===== src/rtl/display_pkg.sv =====
// Shared constants and encodings for the display pattern generator:
// 640x480 default timing, pattern modes and bouncing-box direction.
package display_pkg;

  localparam int H_ACTIVE_DEF = 640;
  localparam int H_FP_DEF     = 16;
  localparam int H_SYNC_DEF   = 96;
  localparam int H_BP_DEF     = 48;
  localparam int V_ACTIVE_DEF = 480;
  localparam int V_FP_DEF     = 10;
  localparam int V_SYNC_DEF   = 2;
  localparam int V_BP_DEF     = 33;

  typedef enum logic [1:0] {
    MODE_STATIC   = 2'd0,
    MODE_BARS     = 2'd1,
    MODE_BOUNCE   = 2'd2,
    MODE_GRADIENT = 2'd3
  } mode_e;

  typedef enum logic {
    DIR_INC = 1'b0,
    DIR_DEC = 1'b1
  } dir_e;

  // Clamp a colour constant to the largest value a channel can hold.
  function automatic int sat_col(input int v, input int colw);
    int max_v;
    max_v = (1 << colw) - 1;
    return (v > max_v) ? max_v : v;
  endfunction

endpackage


===== src/rtl/display_timing.sv =====
// Pixel/line counters with raw (unregistered, active-high) sync and
// data-enable decode straight from the counter values.
module display_timing #(
  parameter int H_ACTIVE = display_pkg::H_ACTIVE_DEF,
  parameter int H_FP     = display_pkg::H_FP_DEF,
  parameter int H_SYNC   = display_pkg::H_SYNC_DEF,
  parameter int H_BP     = display_pkg::H_BP_DEF,
  parameter int V_ACTIVE = display_pkg::V_ACTIVE_DEF,
  parameter int V_FP     = display_pkg::V_FP_DEF,
  parameter int V_SYNC   = display_pkg::V_SYNC_DEF,
  parameter int V_BP     = display_pkg::V_BP_DEF,
  parameter int CORDW    = 10
) (
  input  logic             clk_pix,
  input  logic             rst_pix,
  output logic [CORDW-1:0] o_sx,
  output logic [CORDW-1:0] o_sy,
  output logic             o_de,
  output logic             o_hs,
  output logic             o_vs,
  output logic             o_frame_start
);

  localparam int H_TOTAL = H_ACTIVE + H_FP + H_SYNC + H_BP;
  localparam int V_TOTAL = V_ACTIVE + V_FP + V_SYNC + V_BP;

  localparam logic [CORDW-1:0] H_LAST = CORDW'(H_TOTAL - 1);
  localparam logic [CORDW-1:0] V_LAST = CORDW'(V_TOTAL - 1);
  localparam logic [CORDW-1:0] H_ACT  = CORDW'(H_ACTIVE);
  localparam logic [CORDW-1:0] V_ACT  = CORDW'(V_ACTIVE);
  localparam logic [CORDW-1:0] HS_BEG = CORDW'(H_ACTIVE + H_FP);
  localparam logic [CORDW-1:0] HS_END = CORDW'(H_ACTIVE + H_FP + H_SYNC);
  localparam logic [CORDW-1:0] VS_BEG = CORDW'(V_ACTIVE + V_FP);
  localparam logic [CORDW-1:0] VS_END = CORDW'(V_ACTIVE + V_FP + V_SYNC);
  localparam logic [CORDW-1:0] ONE    = CORDW'(1);

  logic [CORDW-1:0] sx_q, sx_d;
  logic [CORDW-1:0] sy_q, sy_d;

  always_comb begin
    sx_d = sx_q + ONE;
    sy_d = sy_q;
    if (sx_q == H_LAST) begin
      sx_d = '0;
      sy_d = (sy_q == V_LAST) ? '0 : sy_q + ONE;
    end
  end

  always_ff @(posedge clk_pix) begin
    if (rst_pix) begin
      sx_q <= '0;
      sy_q <= '0;
    end else begin
      sx_q <= sx_d;
      sy_q <= sy_d;
    end
  end

  assign o_sx          = sx_q;
  assign o_sy          = sy_q;
  assign o_de          = (sx_q < H_ACT) && (sy_q < V_ACT);
  assign o_hs          = (sx_q >= HS_BEG) && (sx_q < HS_END);
  assign o_vs          = (sy_q >= VS_BEG) && (sy_q < VS_END);
  assign o_frame_start = (sx_q == '0) && (sy_q == '0);

endmodule


===== src/rtl/display_pattern_gen.sv =====
// Test-pattern generator: timing core plus four selectable patterns, a
// per-axis bouncing-box FSM, a frame counter and one stage of output registers.
module display_pattern_gen
  import display_pkg::*;
#(
  parameter int H_ACTIVE  = H_ACTIVE_DEF,
  parameter int H_FP      = H_FP_DEF,
  parameter int H_SYNC    = H_SYNC_DEF,
  parameter int H_BP      = H_BP_DEF,
  parameter int V_ACTIVE  = V_ACTIVE_DEF,
  parameter int V_FP      = V_FP_DEF,
  parameter int V_SYNC    = V_SYNC_DEF,
  parameter int V_BP      = V_BP_DEF,
  parameter int HSYNC_POL = 0,
  parameter int VSYNC_POL = 0,
  parameter int CORDW     = 10,
  parameter int COLW      = 4,
  parameter int BOX       = 64,
  parameter int SPEED     = 2
) (
  input  logic             clk_pix,
  input  logic             rst_pix,
  input  logic [1:0]       i_mode,
  output logic [CORDW-1:0] o_sx,
  output logic [CORDW-1:0] o_sy,
  output logic             o_hsync,
  output logic             o_vsync,
  output logic             o_de,
  output logic             o_frame,
  output logic [COLW-1:0]  o_r,
  output logic [COLW-1:0]  o_g,
  output logic [COLW-1:0]  o_b
);

  localparam logic             HS_ON   = (HSYNC_POL != 0);
  localparam logic             VS_ON   = (VSYNC_POL != 0);
  localparam logic [CORDW-1:0] X_LO    = CORDW'(H_ACTIVE / 3);
  localparam logic [CORDW-1:0] X_HI    = CORDW'((2 * H_ACTIVE) / 3);
  localparam logic [CORDW-1:0] Y_LO    = CORDW'(V_ACTIVE / 3);
  localparam logic [CORDW-1:0] Y_HI    = CORDW'((2 * V_ACTIVE) / 3);
  localparam logic [CORDW-1:0] BAR_W   = CORDW'((H_ACTIVE / 8 > 0) ? H_ACTIVE / 8 : 1);
  localparam logic [CORDW:0]   BOX_W   = (CORDW+1)'(BOX);
  localparam logic [CORDW:0]   SPEED_W = (CORDW+1)'(SPEED);
  localparam logic [CORDW-1:0] SPEED_C = CORDW'(SPEED);
  localparam logic [COLW-1:0]  ONES    = '1;
  localparam logic [COLW-1:0]  BG_R    = COLW'(sat_col(1, COLW));
  localparam logic [COLW-1:0]  BG_G    = COLW'(sat_col(3, COLW));
  localparam logic [COLW-1:0]  BG_B    = COLW'(sat_col(7, COLW));
  localparam int               GW      = CORDW + COLW + 5;

  logic [CORDW-1:0] sx, sy;
  logic             de_raw, hs_raw, vs_raw, frame_start;

  display_timing #(
    .H_ACTIVE (H_ACTIVE), .H_FP (H_FP), .H_SYNC (H_SYNC), .H_BP (H_BP),
    .V_ACTIVE (V_ACTIVE), .V_FP (V_FP), .V_SYNC (V_SYNC), .V_BP (V_BP),
    .CORDW    (CORDW)
  ) u_timing (
    .clk_pix       (clk_pix),
    .rst_pix       (rst_pix),
    .o_sx          (sx),
    .o_sy          (sy),
    .o_de          (de_raw),
    .o_hs          (hs_raw),
    .o_vs          (vs_raw),
    .o_frame_start (frame_start)
  );

  // Frame-level state: the _d values are what the frame starting now uses,
  // so the first pixel of a frame already sees the new mode and box position.
  mode_e            mode_q, mode_d;
  logic [7:0]       fc_q, fc_d;
  logic [CORDW-1:0] bx_d, by_d;

  assign mode_d = frame_start ? mode_e'(i_mode) : mode_q;
  assign fc_d   = frame_start ? fc_q + 8'd1 : fc_q;

  generate
    for (genvar gi = 0; gi < 2; gi++) begin : g_axis
      localparam int             LIMIT   = (gi == 0) ? H_ACTIVE : V_ACTIVE;
      localparam logic [CORDW:0] MAX_POS = (CORDW+1)'(LIMIT - BOX);

      logic [CORDW-1:0] pos_q, pos_d;
      dir_e             dir_q, dir_d;
      logic [CORDW:0]   pos_w, inc_w;

      assign pos_w = {1'b0, pos_q};
      assign inc_w = pos_w + SPEED_W;

      always_comb begin
        pos_d = pos_q;
        dir_d = dir_q;
        if (frame_start) begin
          if (dir_q == DIR_INC) begin
            if (inc_w >= MAX_POS) begin
              pos_d = MAX_POS[CORDW-1:0];
              dir_d = DIR_DEC;
            end else begin
              pos_d = inc_w[CORDW-1:0];
            end
          end else if (pos_w <= SPEED_W) begin
            pos_d = '0;
            dir_d = DIR_INC;
          end else begin
            pos_d = pos_q - SPEED_C;
          end
        end
      end

      always_ff @(posedge clk_pix) begin
        if (rst_pix) begin
          pos_q <= '0;
          dir_q <= DIR_INC;
        end else begin
          pos_q <= pos_d;
          dir_q <= dir_d;
        end
      end
    end
  endgenerate

  assign bx_d = g_axis[0].pos_d;
  assign by_d = g_axis[1].pos_d;

  // Last bar absorbs any remainder when H_ACTIVE is not a multiple of 8.
  logic [CORDW-1:0] bar_idx;
  logic [2:0]       bar;
  assign bar_idx = sx / BAR_W;
  assign bar     = (bar_idx > CORDW'(7)) ? 3'd7 : bar_idx[2:0];

  logic [COLW-1:0] r_d, g_d, b_d;
  logic            hsync_d, vsync_d;

  always_comb begin
    r_d = '0;
    g_d = '0;
    b_d = '0;
    if (de_raw) begin
      case (mode_d)
        MODE_STATIC: begin
          if (sx > X_LO && sx < X_HI && sy > Y_LO && sy < Y_HI) begin
            r_d = ONES; g_d = ONES; b_d = ONES;
          end else begin
            r_d = BG_R; g_d = BG_G; b_d = BG_B;
          end
        end
        MODE_BARS: begin
          r_d = {COLW{bar[2]}};
          g_d = {COLW{bar[1]}};
          b_d = {COLW{bar[0]}};
        end
        MODE_BOUNCE: begin
          if (sx >= bx_d && {1'b0, sx} < ({1'b0, bx_d} + BOX_W) &&
              sy >= by_d && {1'b0, sy} < ({1'b0, by_d} + BOX_W)) begin
            r_d = ONES; g_d = ONES; b_d = ONES;
          end
        end
        MODE_GRADIENT: begin
          r_d = COLW'(GW'(sx) >> 5);
          g_d = COLW'(GW'(sy) >> 5);
          b_d = COLW'(fc_d);
        end
        default: ;
      endcase
    end
  end

  assign hsync_d = hs_raw ? HS_ON : ~HS_ON;
  assign vsync_d = vs_raw ? VS_ON : ~VS_ON;

  logic            hsync_q, vsync_q, de_q, frame_q;
  logic [COLW-1:0] r_q, g_q, b_q;

  always_ff @(posedge clk_pix) begin
    if (rst_pix) begin
      mode_q  <= MODE_STATIC;
      fc_q    <= '0;
      hsync_q <= ~HS_ON;
      vsync_q <= ~VS_ON;
      de_q    <= 1'b0;
      frame_q <= 1'b0;
      r_q     <= '0;
      g_q     <= '0;
      b_q     <= '0;
    end else begin
      mode_q  <= mode_d;
      fc_q    <= fc_d;
      hsync_q <= hsync_d;
      vsync_q <= vsync_d;
      de_q    <= de_raw;
      frame_q <= frame_start;
      r_q     <= r_d;
      g_q     <= g_d;
      b_q     <= b_d;
    end
  end

  assign o_sx    = sx;
  assign o_sy    = sy;
  assign o_hsync = hsync_q;
  assign o_vsync = vsync_q;
  assign o_de    = de_q;
  assign o_frame = frame_q;
  assign o_r     = r_q;
  assign o_g     = g_q;
  assign o_b     = b_q;

endmodule

===== config.mk =====
export PLATFORM = ihp-sg13g2
export DESIGN_NAME = display_pattern_gen
export DESIGN_NICKNAME = d
export VERILOG_FILES = /design/src/rtl/display_pkg.sv /design/src/rtl/display_timing.sv /design/src/rtl/display_pattern_gen.sv
export SDC_FILE = /design/constraint.sdc
export NUM_CORES = 1
export LEC_CHECK = 0
export BUFFER_PORTS_ARGS = -buffer_cell sg13g2_buf_2
export CAP_MARGIN = 40
export CORE_ASPECT_RATIO = 0.8
export CORE_UTILIZATION = 50
export CTS_CLUSTER_DIAMETER = 150
export DETAILED_ROUTE_END_ITERATION = 12
export PLACE_DENSITY_LB_ADDON = 0.25
export SLEW_MARGIN = 0
export SYNTH_ARGS = -nofsm -noshare
export SYNTH_HDL_FRONTEND = slang
export SYNTH_SLANG_ARGS = --single-unit

===== constraint.sdc =====
create_clock -name clk_pix -period 4.84 [get_ports clk_pix]
set_clock_uncertainty 0.15 [all_clocks]
set_input_delay 0.242 -clock clk_pix [delete_from_list [all_inputs] [get_ports clk_pix]]
set_output_delay 0.242 -clock clk_pix [all_outputs]
set_load 0.02 [all_outputs]

Yosys cells after proc, flatten, opt, wreduce, memory -nomap -nowiden. Cells that the tools add are included.

Magnitude comparators: 19. Divide/modulo/power cells: 1. Reductions and logical operators: 15. Multiplexer cells: 27. Add/subtract/negate cells: 9. Bitwise operators: 1. Equal/unequal tests: 5.

Operator list (count): $mux 10 (9); $pmux 4 s4 (3); $lt 10x9->1 const B (4); $add 10x2->11 const B (2); $add 10x7->11 const B (2); $lt 10x11->1 (2); $add 10x1->10 const B (2); $eq 10x10->1 const B (2); $ge 10x10->1 (2); $gt 10x8->1 const B (2); $le 10x2->1 const B (2); $logic_not 10->1 (2); $lt 10x10->1 const B (2); $mux 4 (5); $sub 10x2->10 const B (2); $ge 11x10->1 const B (1); $ge 11x9->1 const B (1); $div 10x7->10 const B (1); $ge 10x10->1 const B (1); $ge 10x9->1 const B (1); $gt 10x3->1 const B (1); $logic_and 1x1->1 (10); $add 8x1->8 const B (1); $mux 1 (8); 7 further kinds (9).

Flip-flop bits (word level): 68. Word-level logic and storage cells: 93.

Depth between registers and ports, before layout. Gate-level depths: netlist (run 1).

Word-level depth: 12. Mapped depth: 17. Depth with buffers taken out: 12.

Modules after synthesis. A second synthesis (run 1) with hierarchy kept.

Cells, all modules: 658. Area total of the unflattened synthesis: 9066.0 µm².

Modules (own cells, without submodules): display_pattern_gen (seq. area each 2155.5 µm², area each 6995.8 µm², instances 1, cells an instance 533); display_timing (seq. area each 979.8 µm², area each 2070.2 µm², instances 1, cells an instance 125).

Worst setup path before layout (run 1). No wires, ideal clock.

Path type: flip-flop to flip-flop. Start point: register u_timing.sy_q[9], in the netlist u_timing.o_sy[9]. End point: register b_q[3], in the netlist o_b[3]. Cell stages (with the launch flop): 17. Slack: 2525 ps. Data arrival time: 2037 ps. Setup time: 127 ps. Clock period less this slack: 2315 ps. Required time: 4563 ps. Cell sequence: dfrbpq_1 -> buf_4 -> nor4_2 -> nand4_1 -> buf_4 -> nor2_2 -> buf_8 -> nand3b_1 -> a22oi_1 -> nand2_2 -> nor3_2 -> nand2b_1 -> and4_1 -> nand3_1 -> or4_1 -> buf_8 -> a21oi_2.

Cells in the longest elaborated chain, start to end: 10.

Ends and longest elaborated chain: from (decl) (line display_timing.sv:38) `logic [CORDW-1:0] sy_q, sy_d;`; from (signal assigned) (line display_timing.sv:55) `sy_q <= sy_d;`; $logic_not 10->1 (line display_timing.sv:64) `assign o_frame_start = (sx_q == '0) && (sy_q == '0);`; $logic_and 1x1->1 (line display_timing.sv:64); $mux 10 (line display_pattern_gen.sv:93) `if (frame_start) begin`; $add 10x7->11 (line display_pattern_gen.sv:153) `if (sx >= bx_d && {1'b0, sx} < ({1'b0, bx_d} + BOX_W) &&`; $lt 10x11->1 (line display_pattern_gen.sv:153); $logic_and 1x1->1 (2 in series) (line display_pattern_gen.sv:153); $logic_and 1x1->1 (line display_pattern_gen.sv:154) `sy >= by_d && {1'b0, sy} < ({1'b0, by_d} + BOX_W)) begin`; $mux 4 (line display_pattern_gen.sv:153); $pmux 4 s4 (line display_pattern_gen.sv:139) `case (mode_d)`; to (signal assigned) (line display_pattern_gen.sv:184) `b_q <= '0;`; to (signal assigned) (line display_pattern_gen.sv:194) `b_q <= b_d;`; to (decl) (line display_pattern_gen.sv:172) `logic [COLW-1:0] r_q, g_q, b_q;`.

Parallel ways exist; a longest one is shown, timed or not. A chain may end at the register's enable or synchronous reset.

Worst setup path in the final report (run 1).
Start point: register u_timing.sy_q[1], in the netlist u_timing.o_sy[1]. End point: register r_q[3], in the netlist o_r[3].

Cells in the longest elaborated chain, start to end: 10.

Ends and longest elaborated chain: $logic_not 10->1 (line display_timing.sv:64); $logic_and 1x1->1 (line display_timing.sv:64); $mux 10 (line display_pattern_gen.sv:93); $add 10x7->11 (line display_pattern_gen.sv:153); $lt 10x11->1 (line display_pattern_gen.sv:153); $logic_and 1x1->1 (2 in series) (line display_pattern_gen.sv:153); $logic_and 1x1->1 (line display_pattern_gen.sv:154); $mux 4 (line display_pattern_gen.sv:153); $pmux 4 s4 (line display_pattern_gen.sv:139); to (signal assigned) (line display_pattern_gen.sv:192) `r_q <= r_d;`; to (decl) (line display_pattern_gen.sv:172).

Parallel ways exist; a longest one is shown, timed or not.

==> results.json, run 1 <==
{
  "status": "finished, violations left",
  "violations": "fanout limit",
  "syn2layout_area_growth_pct": 13.9,
  "wire_per_inst_um": 24.4,
  "rrSetupSlack_ns": 1.51,
  "port_buffers": 39,
  "path_class": "flip-flop to flip-flop",
  "slew_violations": 0,
  "row_count": 31,
  "synth_top_area_frac": 0.352,
  "ys_ff_latch": 64,
  "rsz0062_at_grt": "false",
  "cts_resized": 0,
  "antenna_found_initial": 0,
  "place_congestion": 0.481,
  "ys_warn_count": 1,
  "chipHeight_um": 154,
  "ctsHoldBuffers": 1,
  "fmax_ghz": 0.300,
  "gr-total-overflow": 0,
  "start_util": 0.511,
  "drive_gt1_frac": 0.103,
  "syn-mean-instance-area_um2": 13.4,
  "synth_comb_area_leader": "simple AND/OR/NAND/NOR gates",
  "holdPathStages": 3,
  "r2r-end": "o_r[3]$_SDFF_PP0_",
  "hpwl_um": 14500,
  "grt_pass1_vias": 4821,
  "synth_area_leader_cell": "dfrbpq_1",
  "clockBufferDepth": 2,
  "power_density_nw_per_um2": 166,
  "holdCritStartpoint": "i_mode[1]",
  "setup_viol": 0,
  "yosys-top-cells-area": "dfrbpq_1 (35%), nor2_1 (6.9%), o21ai_1 (6.1%), a21oi_1 (4.7%), nand2_1 (3.8%)",
  "netlist_area_um2": 8900,
  "synth.mux.area_fraction": 0.00408,
  "drc": 0,
  "die_w_um": 184,
  "path_max_fanout": 8,
  "tightest_slew_ns": 0.648,
  "vias_per_cell": 6.45,
  "die_area_um2": 28400,
  "setup_tns_ns": 0,
  "end_kind": "flip-flop",
  "p_leak_nw": 506,
  "drtIter0Drc": 436,
  "r2r_cells": 13,
  "ioPinCount": 40,
  "synth_compound_area_frac": 0.181,
  "yosys.area_share.simple": 0.324,
  "antenna_left": 0,
  "numCtsBuffers": 17,
  "fillers": 982,
  "h-tree-depth": 4,
  "ys_seq_area_frac": 0.352,
  "timing.hold.ws_ns": 0.0282,
  "vias": 4903,
  "cts_setup_buffers": 0,
  "synth_cell_types": 35,
  "worstPathArrival_ns": 3.34,
  "grt_max_degree": 17,
  "hold_viol_final": 0,
  "first_pass_iters": 4,
  "cp.required_ns": 4.85,
  "track_usage": 0.0908,
  "grt_pass1_wl_um": 30300,
  "clock_latency_ns": 0.29,
  "reg2reg_from": "u_timing.o_sy[1]$_SDFFE_PP0P_",
  "cp-start-kind": "flip-flop",
  "slew_headroom": 0.742,
  "power.total_mw": 1.69,
  "synthXorXnorAreaFrac": 0.0440,
  "ir_drop_v": 0.00154,
  "synthCells": 663,
  "instances_no_fill": 760,
  "drv_fanout": 1,
  "cts.root.buffer_cell": "buf_8",
  "period_minus_slack_ns": 3.33,
  "final_nets": 766,
  "drv_cap": 0,
  "hp-class": "input pin to flip-flop",
  "cts_tree": "built",
  "dp.cells": 742,
  "fin_crit_sh": 0.688,
  "clkSinkCount": 64,
  "coreArea_um2": 17400,
  "min_to": "mode_q[1]$_SDFF_PP0_",
  "wirelength_um": 18500,
  "taps": 0,
  "n_antenna_cell": 0,
  "clkTransAtPathRegs_ns": 0.03
}
[flip-flops by register name (all words and copies together) (netlist names)]
register,flops
o_de,1
o_hsync,1
o_vsync,1
o_r,4
o_frame,1
mode_q,2
u_timing.o_sx,10
u_timing.o_sy,10
fc_q,4
o_b,4
g_axis.dir_q,2
g_axis.pos_q,20
o_g,4
[routing by layer]
layer	GRT usage	vias to the layer above	wire, um
Metal1	-	2478	-
Metal2	0.225	2209	9260
Metal3	0.144	216	8320
Metal4	0.00285	0	968
Metal5	0	-	0
[layout make-up]
type / instances / area, um2 / area share
Multi-Input combinational cell: 499 / 4920 / 0.485
Sequential cell: 64 / 3140 / 0.309
Tie cell: 64 / 464 / 0.0458
Timing Repair Buffer: 88 / 719 / 0.0708
Clock buffer: 17 / 749 / 0.0739
Inverter: 28 / 152 / 0.0150
[worst max-delay path, stage by stage (launching register included)]
cell and delay (ns):
dfrbpq_1 0.24, nor4_2 0.30, nand4_1 0.41, nor2_2 0.30
buf_1 0.22, o21ai_1 0.08, o21ai_1 0.27, or2_1 0.21
xnor2_1 0.09, a221oi_1 0.16, a221oi_1 0.12, or4_1 0.34
buf_1 0.20, a21oi_1 0.10
[worst max-delay path by stage]
stage / start / endpoint / slack, ns / cells after the start
after global routing: u_timing.o_sy[1]$_SDFFE_PP0P_ / o_r[3]$_SDFF_PP0_ / 1.31 / 13
after CTS: u_timing.o_sy[1]$_SDFFE_PP0P_ / o_r[3]$_SDFF_PP0_ / 1.58 / 13
after global placement: u_timing.o_sy[1]$_SDFFE_PP0P_ / o_r[3]$_SDFF_PP0_ / 1.75 / 13
final: u_timing.o_sy[1]$_SDFFE_PP0P_ / o_r[3]$_SDFF_PP0_ / 1.51 / 13
after detailed placement: u_timing.o_sy[1]$_SDFFE_PP0P_ / o_r[3]$_SDFF_PP0_ / 1.59 / 13
after floorplan: u_timing.o_sy[9]$_SDFFE_PP0P_ / o_b[3]$_SDFF_PP0_ / 2.53 / 16
[cell usage in the layout (no fill, tap or decap), types with 3 or more instances in the layout]
cell type   n
and3_1      9
nor3_2      3
tiehi      64
or4_1       5
and2_1     22
nand3_1    25
a221oi_1   16
o21ai_1    60
xor2_1     10
nor2b_1     7
buf_16     16
nor4_1     13
nand4_1    15
a21oi_2    10
or2_1      13
nand2b_1   12
xnor2_1    17
and4_1      8
buf_2      39
nor3_1     35
a21o_1     11
nand2_1    46
a22oi_1    12
inv_1      28
nor2_1     85
a21oi_1    46
nand2_2     4
or3_1       6
nor4_2      4
buf_1      48
dfrbpq_1   64
[report_power, final]
group,switching (mW),internal [mW]
clock network,0.190,0.494
registers,0.0161,0.753
logic,0.152,0.0813
total,0.358,1.33
[stage by stage]
stage                     setup WS (ns)  area, um2   util
final                              1.51      10100  0.582
after global placement             1.75       9380  0.538
after global routing               1.31      10100  0.582
after detailed placement           1.59       9380  0.538
after CTS                          1.58      10100  0.582
after floorplan                    2.53       9360      -
[Yosys cell counts (all sizes together)]
cell type,instances
a21o,11
a21oi,56
a221oi,16
a22oi,12
and2,22
and3,9
and4,8
buf,71
dfrbpq,64
inv,28
mux2,2
nand2,50
nand2b,12
nand3,25
nand3b,2
nand4,15
nor2,86
nor2b,7
nor3,38
nor4,17
o21ai,60
or2,13
or3,6
or4,5
tiehi,1
xnor2,17
xor2,10
[kinds of logic after synthesis]
family | count (synthesis)
other | 1
AND/OR/NAND/NOR | 315
flip-flops | 64
XOR/XNOR | 27
multiplexers | 2
buffers and inverters | 99
AO/OA/AOI/OAI | 155
Note: power is estimated with default switching activity, not from simulation.
==> run 2: changes to the inputs <==
--- a/config.mk
+++ b/config.mk
@@ -5,6 +5,7 @@
 export SDC_FILE = /design/constraint.sdc
 export NUM_CORES = 1
 export LEC_CHECK = 0
+export ABC_AREA = 1
 export BUFFER_PORTS_ARGS = -buffer_cell sg13g2_buf_2
 export CAP_MARGIN = 40
 export CORE_ASPECT_RATIO = 0.8
==> constraint.sdc (replaced) <==
create_clock -name clk_pix -period 3 [get_ports clk_pix]
set_clock_uncertainty 0.15 [all_clocks]
set_input_delay 0.15 -clock clk_pix [delete_from_list [all_inputs] [get_ports clk_pix]]
set_output_delay 0.15 -clock clk_pix [all_outputs]
set_load 0.02 [all_outputs]
==> run 2 against run 1 <==
The flow still finishes with violations (fanout limit). Critical path type unchanged. Critical path depth grew 6. Die area shrank 7.9%. First-iteration DRC count is 16% lower.
==> results.json, run 2 <==
{
  "multiInputGateArea_um2": 4130,
  "dp.cells": 738,
  "period_minus_slack_ns": 2.66,
  "taps": 0,
  "final_nets": 764,
  "grt_pass1_vias": 4273,
  "setup_tns_ns": 0,
  "cp.required_ns": 3.03,
  "final_cell_mix": "nand2_1 (121), nor2_1 (97), inv_1 (70), dfrbpq_1 (64), tiehi (64)",
  "synth_flop_cell": "dfrbpq_1",
  "fillers": 843,
  "critPathBufInv": 0,
  "antenna_left": 0,
  "p_leak_nw": 426,
  "crit_path_top_delay_cell": "nand4_1",
  "clkSinkCount": 64,
  "ioPinCount": 40,
  "row_count": 29,
  "synthCells": 635,
  "netSwitchingFraction": 0.224,
  "synth_most_common_cell": "nand2_1",
  "slew_violations": 0,
  "largest_reg_flops": 20,
  "synthTopCellsByCount": "nand2_1 (121), nor2_1 (97), inv_1 (70)",
  "path_max_fanout": 7,
  "hp-class": "input pin to flip-flop",
  "hpwl_um": 12800,
  "clkTransAtPathRegs_ns": 0.03,
  "synth_cell_types": 32,
  "drv_cap": 0,
  "port_buffers": 39,
  "status": "finished, violations left",
  "place_congestion": 0.477,
  "pwr-share-comb": 0.156,
  "ir_drop_v": 0.00603,
  "layout_commonest_cell": "nand2_1",
  "syn2layout_area_growth_pct": 18.1,
  "antenna_found_initial": 0,
  "cpMostUsedCell": "nand2_2",
  "fmax_ghz": 0.375,
  "coreArea_um2": 15500,
  "p_sw_mw": 0.630,
  "h-tree-depth": 4,
  "rsz0062_at_grt": "false",
  "drv_fanout": 1,
  "setup_ws_ns": 0.336,
  "start_util": 0.518,
  "cts_resized": 0,
  "gr-total-overflow": 0,
  "end_kind": "flip-flop",
  "ys_ff_latch": 64,
  "regMostFlops": "g_axis.pos_q",
  "tightest_slew_ns": 0.465,
  "crit_path_max_incr_delay_ns": 0.25,
  "die_w_um": 177,
  "final_area_um2": 9470,
  "first_pass_iters": 4,
  "vias": 4349,
  "drtIter0Drc": 365,
  "dp_slack_ns": 0.356,
  "synth_area_leader_cell": "dfrbpq_1",
  "violations": "fanout limit",
  "cts_tree": "built",
  "setup_viol": 0,
  "power_density_nw_per_um2": 297,
  "dpl_cell_area_um2": 8700,
  "drc": 0,
  "cp-start-kind": "flip-flop",
  "die_area_um2": 26200,
  "ys_seq_area_frac": 0.391,
  "p_int_mw": 2.18,
  "cp_top_family": "simple AND/OR/NAND/NOR gates",
  "p_clk_frac": 0.396,
  "instances_no_fill": 758,
  "clockBufferDepth": 2,
  "crit_chain": "nand2_2 > nor3_2 > nand4_1 > nand3_1 > nor2b_2 > nor2_2 > nand3_1 > o21ai_1 > nand2_2 > nor2_2 > xor2_1 > o21ai_1 > nand2b_1 > nand2_2 > nand2_2 > nand2_2 > nand3_1 > nor2b_1 > nor2b_1",
  "cts.root.buffer_cell": "buf_8",
  "syn-mean-instance-area_um2": 12.6,
  "wire_per_inst_um": 21.2,
  "netlist_area_um2": 8020,
  "ys_warn_count": 1,
  "numCtsBuffers": 17,
  "path_class": "flip-flop to flip-flop",
  "vias_per_cell": 5.74,
  "seqCellArea_um2": 3140,
  "synth_top_area_frac": 0.391,
  "fin_crit_sh": 0.888,
  "seqPwrFrac": 0.448,
  "grt_max_degree": 17,
  "clock_latency_ns": 0.30,
  "power.total_mw": 2.81,
  "hold_viol_final": 0,
  "n_antenna_cell": 0,
  "wirelength_um": 16100,
  "worstPathArrival_ns": 2.70,
  "drive_gt1_frac": 0.116,
  "chipHeight_um": 148,
  "yosys-top-cells-area": "dfrbpq_1 (39%), nand2_1 (11%), nor2_1 (8.8%), inv_1 (4.8%), o21ai_1 (4.2%)",
  "track_usage": 0.0873,
  "slew_headroom": 0.814,
  "grt_pass1_wl_um": 26500
}
run 2: repair_timing:
| item | 4_1_cts | 5_1_grt |
|---|---|---|
| setup buffers | 0 | 3 |
| hold buffers | 0 | 0 |
| endpoints found under the setup margin | 0 | 1 |
run 2: power groups by stage:
stage	Clock [mW]	Sequential, mW	Combinational [mW]
2_1_floorplan	0	1.27	0.353
3_3_place_gp	0	1.27	0.417
3_5_place_dp	0	1.27	0.430
4_1_cts	1.13	1.26	0.433
5_1_grt	1.17	1.27	0.497
6_report	1.11	1.26	0.439
run 2: cells by family (layout without fill, tap and decap cells):
kind of cell,after synthesis,count (layout),synth area share
xor gates and xnor gates,21,21,0.0380
AOI/OAI and AO/OA,87,87,0.105
buffers and inverters,100,160,0.0924
DFF,64,64,0.391
other,1,64,0.000905
and+or+nand+nor,362,362,0.373
run 2: metrics by stage:
stage               hold slack [ns]   util
global placement              0.138  0.562
CTS                          0.0166  0.611
floorplan                     0.117      -
finish                       0.0211  0.612
global route                0.00433  0.612
detailed placement            0.141  0.562
run 2: final timing paths:
| check | start | end | slack, ns | cells past startpoint |
|---|---|---|---|---|
| max | g_axis[1].pos_q[1]$_SDFF_PP0_ | o_g[1]$_SDFF_PP0_ | 0.34 | 19 |
| min reg2reg | g_axis[1].pos_q[0]$_SDFF_PP0_ | g_axis[1].pos_q[0]$_SDFF_PP0_ | 0.15 | 2 |
| max reg2reg | g_axis[1].pos_q[1]$_SDFF_PP0_ | o_g[1]$_SDFF_PP0_ | 0.34 | 19 |
| min | rst_pix | o_r[2]$_SDFF_PP0_ | 0.02 | 3 |
run 2: worst min-delay path, cell delays in order:
cell	delay, ns
buf_2	0.08
nor4_1	0.11
nor2b_1	0.09
run 2: area by class of cell:
cell class,instances,share of cell area
clock buffer,17,0.0791
tie,64,0.0491
inverter,77,0.0460
timing repair buffer,66,0.0581
multi-input combinational,470,0.437
sequential,64,0.331
run 2: per-layer routing:
metal   track usage  vias up  wire, um
Metal1            -     2274         -
Metal2        0.217     1914      8210
Metal3        0.139      156      7050
Metal4      0.00175        5       751
Metal5            0        -        70
==> run 3: changes to the inputs <==
--- a/config.mk
+++ b/config.mk
@@ -7,12 +7,15 @@
 export LEC_CHECK = 0
 export ABC_AREA = 1
 export BUFFER_PORTS_ARGS = -buffer_cell sg13g2_buf_2
-export CAP_MARGIN = 40
+export CAP_MARGIN = 20
+export CELL_PAD_IN_SITES_DETAIL_PLACEMENT = 1
+export CELL_PAD_IN_SITES_GLOBAL_PLACEMENT = 2
 export CORE_ASPECT_RATIO = 0.8
-export CORE_UTILIZATION = 50
+export CORE_UTILIZATION = 34
 export CTS_CLUSTER_DIAMETER = 150
 export DETAILED_ROUTE_END_ITERATION = 12
 export PLACE_DENSITY_LB_ADDON = 0.25
+export REMOVE_ABC_BUFFERS = 1
 export SLEW_MARGIN = 0
 export SYNTH_ARGS = -nofsm -noshare
 export SYNTH_HDL_FRONTEND = slang
==> run 3 against run 2 <==
The run still ends with fanout limit unresolved. Die area up 36%. Register-to-register slack improved by 0.03 ns. Core utilization fell by 19 points. Sequential share of layout area fell by 0.13 points. Flip-flop and latch count did not move. Power rose by 0.91%. Critical path depth increased by 4. Sequential power barely moved. Global-route usage fell by 1.5 points. Critical path type unchanged. Highest routed layer is now Metal4.
==> results.json, run 3 (synthesis gave the netlist of run 2 again) <==
{
  "cts_resized": 0,
  "violations": "fanout limit",
  "vias_per_cell": 5.52,
  "power_density_nw_per_um2": 299,
  "wl_metal2_um": 10300,
  "crit_chain": "nor2_1 > nand3_1 > nor3_1 > nand2_2 > buf_1 > buf_1 > a21oi_1 > o21ai_1 > o21ai_1 > nor2_1 > nor2_1 > nand2_1 > nand2_2 > nand2_1 > nand2_1 > nand2_1 > a21oi_2 > nand2_1 > nor2_2 > nand2_2 > nand3_1 > nor2b_1 > nor2b_1",
  "r2r_cells": 23,
  "regMostFlops": "g_axis.pos_q",
  "crit_path_top_delay_cell": "dfrbpq_1",
  "setup_tns_ns": 0,
  "setup_ws_ns": 0.364,
  "period_minus_slack_ns": 2.64,
  "grt_max_degree": 17,
  "drtIter0Drc": 207,
  "multiInputGateArea_um2": 4130,
  "seqPwrFrac": 0.445,
  "dp_slack_ns": 0.251,
  "end_kind": "flip-flop",
  "hp-class": "input pin to flip-flop",
  "path_class": "flip-flop to flip-flop",
  "h-tree-depth": 4,
  "layout_commonest_cell": "nand2_1",
  "taps": 0,
  "tightest_slew_ns": 0.467,
  "antenna_left": 0,
  "rrSetupSlack_ns": 0.36,
  "fillers": 1711,
  "drv_fanout": 1,
  "coreArea_um2": 22700,
  "seqCellArea_um2": 3140,
  "clock_latency_ns": 0.29,
  "gr-total-overflow": 0,
  "wirelength_um": 18400,
  "final_nets": 767,
  "path_max_fanout": 8,
  "ir_drop_v": 0.00376,
  "port_buffers": 39,
  "slew_headroom": 0.814,
  "cts_tree": "built",
  "reg2reg_from": "u_timing.o_sy[0]$_SDFFE_PP0P_",
  "netSwitchingFraction": 0.231,
  "n_antenna_cell": 0,
  "clkTransAtPathRegs_ns": 0.03,
  "fmax_ghz": 0.379,
  "die_area_um2": 35600,
  "pwr-share-comb": 0.157,
  "status": "finished, violations left",
  "cpMostUsedCell": "nand2_1",
  "wire_per_inst_um": 24.2,
  "hold_viol_final": 0,
  "drive_gt1_frac": 0.120,
  "p_leak_nw": 790,
  "cp-start-kind": "flip-flop",
  "p_clk_frac": 0.398,
  "row_count": 35,
  "grt_pass1_vias": 4564,
  "track_usage": 0.0722,
  "clkSinkCount": 64,
  "p_int_mw": 2.18,
  "crit_path_start": "u_timing.o_sy[0]$_SDFFE_PP0P_",
  "antenna_found_initial": 0,
  "clockBufferDepth": 2,
  "cp.required_ns": 3.02,
  "wl_metal3_um": 8010,
  "highest_layer": "Metal4",
  "fin_crit_sh": 0.879,
  "place_congestion": 0.465,
  "chipHeight_um": 172,
  "start_util": 0.354,
  "first_pass_iters": 4,
  "largest_reg_flops": 20,
  "drv_cap": 0,
  "grt_pass1_wl_um": 29300,
  "crit_path_max_incr_delay_ns": 0.22,
  "cp_top_family": "simple AND/OR/NAND/NOR gates",
  "numCtsBuffers": 17,
  "vias": 4200,
  "slew_violations": 0,
  "rsz0062_at_grt": "false",
  "hpwl_um": 14800,
  "die_w_um": 207,
  "wl_metal4_um": 139,
  "cts.root.buffer_cell": "buf_8",
  "drc": 0,
  "final_cell_mix": "nand2_1 (121), nor2_1 (97), inv_1 (70), dfrbpq_1 (64), tiehi (64)",
  "r2r-end": "o_r[3]$_SDFF_PP0_",
  "critPathBufInv": 2,
  "setup_viol": 0,
  "crit_cells": 23,
  "ioPinCount": 40,
  "power.total_mw": 2.84,
  "syn2layout_area_growth_pct": 18.6,
  "fin_util": 0.419,
  "p_sw_mw": 0.655,
  "worstPathArrival_ns": 2.66,
  "crit_end": "o_r[3]$_SDFF_PP0_"
}
==> run 3: changes by cell type in the layout (fill, tap and decap cells not counted), sizes merged <==
cell / before / now
buf: 83 / 85
dlygate4sd3: 0 / 1
==> run 3: cell type report <==
type,count,share of cell area
timing repair buffer,69,0.0617
tie,64,0.0489
inverter,77,0.0458
sequential,64,0.330
clock buffer,17,0.0788
multi-input combinational,470,0.435
==> run 3: worst min-delay path by stage <==
stage | cells after the start | slack (ns) | start | to
after floorplan | 1 | 0.05 | rst_pix | g_axis[0].pos_q[1]$_SDFF_PP0_
after global placement | 2 | 0.14 | g_axis[1].pos_q[0]$_SDFF_PP0_ | g_axis[1].pos_q[0]$_SDFF_PP0_
after detailed placement | 2 | 0.15 | g_axis[1].pos_q[0]$_SDFF_PP0_ | g_axis[1].pos_q[0]$_SDFF_PP0_
after CTS | 4 | 0.02 | rst_pix | u_timing.o_sy[0]$_SDFFE_PP0P_
after global routing | 4 | 0.04 | rst_pix | u_timing.o_sy[0]$_SDFFE_PP0P_
final | 4 | 0.02 | rst_pix | u_timing.o_sy[0]$_SDFFE_PP0P_
==> run 3: per-stage QoR <==
stage               instance area, um2  hold slack [ns]  cells
detailed placement                8710            0.150    740
finish                            9500           0.0250    761
global route                      9500           0.0411    761
global placement                  8710            0.143    740
CTS                               9480           0.0204    758
floorplan                         8170           0.0527    675
==> run 3: per-layer routing <==
layer,global-route usage,vias to the layer above
Metal3,0.113,34
Metal2,0.183,1894
Metal4,0.000508,0
Metal5,0,-
Metal1,-,2272
==> run 3: timing repair <==
item / 4_1_cts / 5_1_grt
endpoints found under the hold margin: 1 / 0
hold buffers: 1 / 0
setup endpoints to repair: 0 / 8
setup buffers: 0 / 3
==> run 3: tightest hold or removal path, stage by stage <==
cell and delay [ns]:
buf_2 0.10, nor2_1 0.07, inv_1 0.04, a22oi_1 0.05
==> run 3: power by group through the flow <==
stage,clock [mW],sequential [mW],combinational [mW]
after global placement,0,1.27,0.435
after floorplan,0,1.27,0.320
after detailed placement,0,1.27,0.445
after global routing,1.18,1.27,0.509
final,1.13,1.26,0.447
after CTS,1.15,1.26,0.450
